--- src/rtl/instr_encoder_loader.sv ---
// instr_encoder_loader
//   Packs symbolic instructions (mnemonic + register/immediate fields) into
//   32-bit MIPS words and writes them to consecutive instruction-memory
//   addresses through a req/ack write port.
//   Optional feature: define INSTR_ENC_CHECKSUM_EN to add a 'checksum' output
//   holding the XOR of every word acknowledged since reset/start.
module instr_encoder_loader #(
  parameter int AW    = 6,
  parameter int BASE  = 0,
  parameter int DEPTH = 64
) (
  input  logic          clk,
  input  logic          rst_n,
  input  logic          start,
  input  logic          in_valid,
  output logic          in_ready,
  input  logic [3:0]    in_mnem,
  input  logic [4:0]    in_rs,
  input  logic [4:0]    in_rt,
  input  logic [4:0]    in_rd,
  input  logic [25:0]   in_imm,
  output logic          mem_we,
  output logic [AW-1:0] mem_addr,
  output logic [31:0]   mem_wdata,
  input  logic          mem_ack,
  output logic          full,
  output logic          err,
  output logic [AW:0]   count
`ifdef INSTR_ENC_CHECKSUM_EN
  ,
  output logic [31:0]   checksum
`endif
);

  typedef enum logic {
    IDLE  = 1'b0,
    WRITE = 1'b1
  } state_t;

  state_t state, state_nxt;

  // Low until the first edge after reset release, so in_ready stays 0 in reset.
  logic armed;

  logic        accept;
  logic        ack_take;
  logic [32:0] enc;
  logic        enc_ok;
  logic [31:0] enc_word;

  // R-type word: opcode 0, shamt 0.
  function automatic logic [31:0] rtype(input logic [4:0] rs, input logic [4:0] rt,
                                        input logic [4:0] rd, input logic [5:0] funct);
    return {6'b000000, rs, rt, rd, 5'b00000, funct};
  endfunction

  // I-type word with a 16-bit immediate.
  function automatic logic [31:0] itype(input logic [5:0] op, input logic [4:0] rs,
                                        input logic [4:0] rt, input logic [15:0] imm);
    return {op, rs, rt, imm};
  endfunction

  // J-type word with a 26-bit target.
  function automatic logic [31:0] jtype(input logic [5:0] op, input logic [25:0] target);
    return {op, target};
  endfunction

  // Returns {supported, word}. JR forces rt/rd to zero and ETH forces its
  // immediate to zero so the decoder sees canonical encodings.
  function automatic logic [32:0] encode(input logic [3:0] mnem, input logic [4:0] rs,
                                         input logic [4:0] rt, input logic [4:0] rd,
                                         input logic [25:0] imm);
    logic [32:0] r;
    r = '0;
    case (mnem)
      4'd0:    r = {1'b1, rtype(rs, rt, rd, 6'b100000)};
      4'd1:    r = {1'b1, rtype(rs, rt, rd, 6'b100010)};
      4'd2:    r = {1'b1, rtype(rs, rt, rd, 6'b100100)};
      4'd3:    r = {1'b1, rtype(rs, rt, rd, 6'b100101)};
      4'd4:    r = {1'b1, rtype(rs, rt, rd, 6'b101010)};
      4'd5:    r = {1'b1, rtype(rs, 5'd0, 5'd0, 6'b001000)};
      4'd6:    r = {1'b1, itype(6'b100011, rs, rt, imm[15:0])};
      4'd7:    r = {1'b1, itype(6'b101011, rs, rt, imm[15:0])};
      4'd8:    r = {1'b1, itype(6'b000100, rs, rt, imm[15:0])};
      4'd9:    r = {1'b1, itype(6'b001000, rs, rt, imm[15:0])};
      4'd10:   r = {1'b1, jtype(6'b000010, imm)};
      4'd11:   r = {1'b1, jtype(6'b000011, imm)};
      4'd12:   r = {1'b1, itype(6'b100000, rs, rt, 16'h0000)};
      default: r = '0;
    endcase
    return r;
  endfunction

  assign enc      = encode(in_mnem, in_rs, in_rt, in_rd, in_imm);
  assign enc_ok   = enc[32];
  assign enc_word = enc[31:0];

  // start overrides everything, so neither a handshake nor an ack lands with it.
  assign accept   = in_valid & in_ready & ~start;
  assign ack_take = (state == WRITE) & mem_ack & ~start;
  assign full     = (count == (AW+1)'(DEPTH));

  // State register and post-reset arming flag.
  always_ff @(posedge clk or negedge rst_n) begin
    if (!rst_n) begin
      state <= IDLE;
      armed <= 1'b0;
    end else begin
      state <= state_nxt;
      armed <= 1'b1;
    end
  end

  // Next-state logic.
  always_comb begin
    state_nxt = state;
    if (start) begin
      state_nxt = IDLE;
    end else begin
      case (state)
        IDLE:    if (accept && enc_ok) state_nxt = WRITE;
        WRITE:   if (mem_ack)          state_nxt = IDLE;
        default: state_nxt = IDLE;
      endcase
    end
  end

  // Handshake outputs derived from state and fill level only.
  always_comb begin
    in_ready = 1'b0;
    mem_we   = 1'b0;
    case (state)
      IDLE:    in_ready = armed & ~full;
      WRITE:   mem_we   = 1'b1;
      default: ;
    endcase
  end

  // Write datapath: latch encoded word, advance address/count on ack, flag bad mnemonics.
  always_ff @(posedge clk or negedge rst_n) begin
    if (!rst_n) begin
      mem_wdata <= '0;
      mem_addr  <= AW'(BASE);
      count     <= '0;
      err       <= 1'b0;
    end else begin
      err <= 1'b0;
      if (start) begin
        mem_addr <= AW'(BASE);
        count    <= '0;
      end else begin
        if (accept) begin
          if (enc_ok) mem_wdata <= enc_word;
          else        err       <= 1'b1;
        end
        if (ack_take) begin
          mem_addr <= mem_addr + AW'(1);
          count    <= count + (AW+1)'(1);
        end
      end
    end
  end

`ifdef INSTR_ENC_CHECKSUM_EN
  // Running XOR of acknowledged words, updated on the same edge as count.
  always_ff @(posedge clk or negedge rst_n) begin
    if (!rst_n) begin
      checksum <= '0;
    end else if (start) begin
      checksum <= '0;
    end else if (ack_take) begin
      checksum <= checksum ^ mem_wdata;
    end
  end
`endif

endmodule

--- config.mk ---
export PLATFORM = asap7
export DESIGN_NAME = instr_encoder_loader
export DESIGN_NICKNAME = d
export VERILOG_FILES = /design/src/rtl/instr_encoder_loader.sv
export SDC_FILE = /design/constraint.sdc
export NUM_CORES = 1
export LEC_CHECK = 0
export BUFFER_PORTS_ARGS = -buffer_cell BUFx2_ASAP7_75t_R
export CORE_UTILIZATION = 57
export CORNER = WC
export CTS_CLUSTER_SIZE = 24
export DETAILED_ROUTE_END_ITERATION = 7
export HOLD_SLACK_MARGIN = 2.0
export PLACE_DENSITY_LB_ADDON = 0.08
export SYNTH_ARGS = -nofsm -noshare
export SYNTH_HDL_FRONTEND = slang
export SYNTH_SLANG_ARGS = --single-unit
--- constraint.sdc ---
# times in ps, capacitances in fF
create_clock -name clk -period 1055 [get_ports clk]
set_clock_uncertainty 15 [all_clocks]
set_input_delay 211 -clock clk [delete_from_list [all_inputs] [get_ports clk]]
set_output_delay 211 -clock clk [all_outputs]
set_load 1 [all_outputs]
==> results.tsv, run 1 <==
stage	metric	value	unit
clock_tree	CTS tree	built	
cells_and_area	commonest non-fill, non-tap cell in the layout	BUFx2	
clock_tree	Clock Latency Late Sink	83	ps
timing	Tmin final	749	ps
worst_setup_path	Top delay family on crit path	simple AND/OR/NAND/NOR gates	
routing	DRC	0	
cells_and_area	FF+latch area	17.8	um2
worst_setup_path	CP max FO	13	
placement	DP Worst Slack	367	ps
power_and_ir_drop	Pwr Total	0.104	mW
synth	Synth Register Bits	47	
hold_path	HP Class	reg -> reg	
placement	placed cell count	493	
worst_setup_path	r2r worst-path depth	4	
run_status	run status	complete, no violations	
worst_setup_path	CP max-delay cell	AND5x1	
worst_setup_path	CP Launch Type	register	
cells_and_area	fin util	73.3	%
synth	YS warnings	1	
cells_and_area	commonest non-fill, non-tap cells in the layout	BUFx2, INVx1, TIEHIx1, DFFASRHQNx1, OA21x2	
power_and_ir_drop	leakage power	499	nW
die	Top-Level Pins	99	
cells_and_area	share of layout cells above drive strength 1	41.2	%
cells_and_area	fill count	395	
hold_path	Worst Hold End	mem_wdata[27]	
timing	Setup TNS	0	ps
worst_setup_path	CP Class	reg -> out	
timing	Setup Viol. Count Final	0	
routing	DR vias/cell	6.39	
grt	first-pass GRT wire length	1.39	mm
cells_and_area	Ant. Diodes	0	
grt	vias in the first global route	3166	
routing	Routed M4 length	92	um
synth	sequential area share after synthesis	43.3	%
synth	largest family of logic cells by synthesized area	compound AO/OA/AOI/OAI gates	
die	full die area	110	um2
timing	RSZ-0062 raised after global routing	false	
placement	dpl hpwl	676	um
job	max cap viols	0	
worst_setup_path	CP Cell Sequence	AND3x1, AND5x1, NOR3x1, BUFx2	
clock_tree	setup bufs post-CTS	0	
grt	grt ovf	0	
synth	ys flop type	DFFASRHQNx1	
routing	Via Count	3203	
die	DIE WIDTH	10.5	um
cells_and_area	nets	488	
placement	Port Buffer Count	97	
worst_setup_path	CP Data Required Time	829	ps
clock_tree	CTS Buf Count	5	
synth	Post-Syn Area	41.2	um2
worst_setup_path	endpoint class of the critical path	output port	
synth	Unique masters post-synth	29	
clock_tree	CTS clock-pin slew for the worst setup and hold paths	64	ps
clock_tree	post-cts hold buffer count	0	
synth	synthesized area per cell	0.136	um2
cells_and_area	multi-input logic area	19.5	um2
die	Initial Util	58.4	%
power_and_ir_drop	VDD IR max	0.599	mV
hold_path	hold depth	1	
routing	final wirelength	840	um
timing	worst relative slew slack	32.2	%
cells_and_area	Finished Layout Cells	501	
timing	worst slew pin tran	217	ps
timing	Peak Freq	1340	MHz
timing	final worst-path cycle share	71.0	%
clock_tree	Clock Tree Buf Depth	2	
worst_setup_path	reg-to-reg setup timing slack	454	ps
clock_tree	post-cts resize count	0	
routing	routed length on M3	433	um
clock_tree	CTS Root Buffer Type	BUFx2	
timing	max-slew violations	0	
routing	Initial DRC Count	121	
routing	M2 wire length	261	um
synth	Post-Syn Instances	303	
routing	Antenna Violating Nets Remaining	0	
placement	gpl congestion	0.513	
timing	Hold Fails Final Rpt	0	
worst_setup_path	RR Endpoint	mem_wdata[2]	
synth	async set-reset flop share out of synthesis	100	%
hold_path	min-delay src	mem_wdata[27]	
synth	simple logic cell fraction of the synthesized area	14.7	%
worst_setup_path	Arr. time, crit path	523	ps
die	Core Region	70.5	um2
synth	xor/xnor share of the synthesized area	1.95	%
die	row count	31	
routing	drt wl/cell	1.68	um
clock_tree	CTS Sinks	47	
clock_tree	CTS H-tree lvls	2	
timing	post-layout worst setup margin	306	ps
grt	gr usage total	9.59	%
worst_setup_path	critical path's largest stage delay	146	ps
cells_and_area	Area Overhead vs Synth	25.5	%
worst_setup_path	RR Startpoint	count[0]	
synth	post-synthesis compound-gate area fraction	30.6	%
power_and_ir_drop	Power Density	2020	nW/um2
synth	Adder-Cell Fraction of Synth Area	0	%
routing	drt pass-1 iters	4	
worst_setup_path	Buffers & Inverters on Critical Path	1	
grt	largest net degree at the start of global routing	33	
die	Die Y	10.5	um
-- Yosys cell counts, types with 3 or more instances --
cell	number	area share, %
OR3x1	5	1.1
OAI21x1	30	8.5
AO221x1	5	1.8
OR2x2	3	0.64
AO22x1	11	3.5
DFFASRHQNx1	47	43
XNOR2x2	4	1.6
NAND2x1	5	1.1
AO21x1	9	1.9
BUFx2	13	2.3
INVx1	53	5.6
OA21x2	41	10
AOI21x1	3	0.85
AND3x1	17	3.6
NOR2x1	6	1.3
OR5x1	4	1.1
AND5x1	3	0.85
AO32x1	8	2.3
AND2x2	21	4.5
BUFx3	6	1.3
-- state kept, by name, indices dropped and copies added (netlist names) --
signal and cells:
err 1, count 7, mem_wdata 31, state 1, armed 1, mem_addr 6
-- worst max-delay path by stage --
stage	slack (ps)	startpoint	cells after the start	to
after CTS	305	count[0]	4	in_ready
after global routing	277	count[0]	4	in_ready
final	306	count[0]	4	in_ready
after global placement	374	in_mnem[3]	6	mem_wdata[12]
after detailed placement	367	in_mnem[3]	6	mem_wdata[15]
after floorplan	470	count[0]	5	in_ready
-- report_power, final --
group | switching, mW | internal [mW]
Combinational | 0.0148 | 0.0195
Clock | 0.0127 | 0.00977
Sequential | 0.00549 | 0.0416
Total | 0.0330 | 0.0708
-- routing by layer --
layer	global-route usage [%]	vias to the layer above	share of wire, %
M1	-	1255	-
M2	19.2	1659	31
M3	20.5	229	52
M4	3.23	60	11
M5	3.86	0	6.1
M6	0	0	0
M7	0	-	0
-- kinds of logic (layout without fill, tap and decap cells) --
group	Yosys count	in the layout
compound gates	111	111
xor+xnor	5	5
buf+inv	72	161
flops	47	47
other cells	2	49
simple gates	66	66
-- stage by stage --
stage / hold WS, ps / area (um2)
global route: 73.1 / 51.7
detailed placement: 71.3 / 50.9
finish: 68.2 / 51.7
global placement: 69.8 / 50.9
CTS: 69.3 / 51.7
floorplan: 66.4 / 43.2
-- cell type report --
cell class / instances / share of cell area (%)
Tap cell: 62 / 3.50
Inverter: 53 / 4.49
Sequential cell: 47 / 34.5
Timing Repair Buffer: 100 / 14.1
Multi-Input combinational cell: 182 / 37.7
Clock buffer: 7 / 1.44
Clock inverter: 1 / 0.141
Tie cell: 49 / 4.15
Power figures use the tool's default switching activity.
==> run 2: changes to the inputs <==
- CORE_UTILIZATION: 57 -> 53
- clock period: 1055 -> 715 ps (I/O delays scaled with it)
==> results.tsv, run 2 (same netlist as run 1, synthesis figures left out) <==
stage	metric	value	unit
run_status	run status	complete, no violations	
cells_and_area	share of layout cells above drive strength 1	41.1	%
hold_path	HP Class	in -> async	
cells_and_area	nets	488	
routing	Via Count	3257	
power_and_ir_drop	logic gate share of total power	33.4	%
placement	Port Buffer Count	97	
die	Core Region	75.6	um2
power_and_ir_drop	sequential share of power	45.6	%
routing	Antenna Violating Nets Remaining	0	
worst_setup_path	CP Data Required Time	557	ps
worst_setup_path	endpoint class of the critical path	output port	
power_and_ir_drop	switching pwr	0.0479	mW
clock_tree	CTS H-tree lvls	2	
placement	placed cell count	495	
cells_and_area	commonest non-fill, non-tap cells in the layout	BUFx2, INVx1, TIEHIx1, DFFASRHQNx1, OA21x2	
power_and_ir_drop	VDD IR max	0.995	mV
die	DIE WIDTH	10.8	um
grt	gr usage total	9.15	%
clock_tree	Clock Tree Buf Depth	2	
timing	max-slew violations	0	
cells_and_area	max reg flops	31	
routing	drt pass-1 iters	3	
clock_tree	Clock Latency Late Sink	84	ps
worst_setup_path	CP Class	reg -> out	
cells_and_area	Ant. Diodes	0	
die	Top-Level Pins	99	
cells_and_area	fill count	453	
worst_setup_path	r2r worst-path depth	5	
power_and_ir_drop	Power Density	2950	nW/um2
power_and_ir_drop	power share of the clock group	21.0	%
power_and_ir_drop	leakage power	499	nW
grt	GRT busiest layer	M3	
die	Die Y	10.8	um
clock_tree	post-cts resize count	0	
timing	worst slew pin tran	241	ps
timing	Peak Freq	1750	MHz
timing	worst relative slew slack	24.6	%
power_and_ir_drop	Internal	0.104	mW
grt	M2 usage	18.4	%
worst_setup_path	Arr. time, crit path	415	ps
power_and_ir_drop	sw frac	31.4	%
cells_and_area	Finished Layout Cells	502	
clock_tree	CTS clock-pin slew for the worst setup and hold paths	64	ps
clock_tree	post-cts hold buffer count	0	
worst_setup_path	CP Launch Type	register	
routing	Initial DRC Count	81	
worst_setup_path	CP max-delay cell	DFFASRHQNx1	
cells_and_area	most flop-heavy register	mem_wdata	
die	row count	32	
grt	vias in the first global route	3162	
grt	GR Util M3	18.9	%
clock_tree	CTS Buf Count	5	
timing	RSZ-0062 raised after global routing	false	
clock_tree	setup bufs post-CTS	0	
placement	dpl hpwl	668	um
timing	Tmin final	573	ps
die	Initial Util	54.5	%
worst_setup_path	critical path's largest stage delay	124	ps
grt	first-pass GRT wire length	1.36	mm
cells_and_area	Area Overhead vs Synth	25.5	%
die	full die area	117	um2
placement	gpl congestion	0.514	
job	max cap viols	0	
timing	Setup TNS	0	ps
clock_tree	CTS Sinks	47	
cells_and_area	largest registers	mem_wdata x31, count x7, mem_addr x6	
grt	largest net degree at the start of global routing	33	
routing	final wirelength	848	um
cells_and_area	commonest non-fill, non-tap cell in the layout	BUFx2	
routing	DRC	0	
grt	grt ovf	0	
timing	Setup Viol. Count Final	0	
routing	DR vias/cell	6.49	
timing	Hold Fails Final Rpt	0	
worst_setup_path	CP Cell Sequence	AND3x1, AND5x1, NOR3x1, BUFx2	
timing	final worst-path cycle share	80.1	%
worst_setup_path	CP max FO	6	
clock_tree	CTS Root Buffer Type	BUFx2	
clock_tree	CTS tree	built	
routing	drt wl/cell	1.69	um
grt	grt M4 use	3.89	%
## run 2: final timing paths
| path | start | to | slack [ps] |
|---|---|---|---|
| worst max-delay path | count[0] | in_ready | 142 |
| worst min-delay path | rst_n | mem_wdata[11] | 65 |
| worst max register to register | state | mem_wdata[27] | 184 |
| worst min register to register | mem_wdata[27] | mem_wdata[27] | 68 |
| max in group asynchronous | rst_n | mem_addr[4] | 456 |
| min in group clk | mem_wdata[27] | mem_wdata[27] | 68 |
## run 2: through the flow
step                area (um2)  total power [mW]  utilization (%)  setup slack (ps)  hold slack (ps)
floorplan                 43.2             0.104                -               198             66.4
global placement          50.9             0.122             67.4               137             70.3
detailed placement        50.9             0.123             67.4               127             70.6
CTS                       51.7             0.153             68.4               145             68.6
global route              51.7             0.159             68.4               128             65.2
finish                    51.7             0.152             68.4               142             65.4
## run 2: final cells by class
| cell class | instances | area, um2 | share of cell area [%] |
|---|---|---|---|
| repair buffers | 100 | 7.30 | 14.1 |
| clock buffers | 7 | 0.744 | 1.44 |
| well taps | 64 | 1.87 | 3.61 |
| multi-input cells | 182 | 19.5 | 37.7 |
| flip-flops and latches | 47 | 17.8 | 34.5 |
| inverters | 53 | 2.32 | 4.49 |
| tie cells | 49 | 2.14 | 4.15 |
## run 2: worst max-delay path: cells and delay by family, from the launching register on
kind / cells / cell delay [ps]
buf+inv: 1 / 38
flops: 1 / 124
simple gates: 3 / 167
## run 2: power groups by stage
stage / sequential, mW / combinational [mW] / clock (mW)
finish: 0.0695 / 0.0509 / 0.0320
global route: 0.0703 / 0.0542 / 0.0341
detailed placement: 0.0711 / 0.0515 / 0
global placement: 0.0711 / 0.0508 / 0
CTS: 0.0696 / 0.0515 / 0.0323
floorplan: 0.0700 / 0.0336 / 0
## run 2: layer usage
layer / wire (um) / share of wire (%) / vias up
M3: 426 / 50 / 230
M6: 0 / 0 / 0
M4: 102 / 12 / 59
M2: 268 / 32 / 1714
M7: 0 / 0 / -
M5: 51 / 6.0 / 0
M1: - / - / 1254
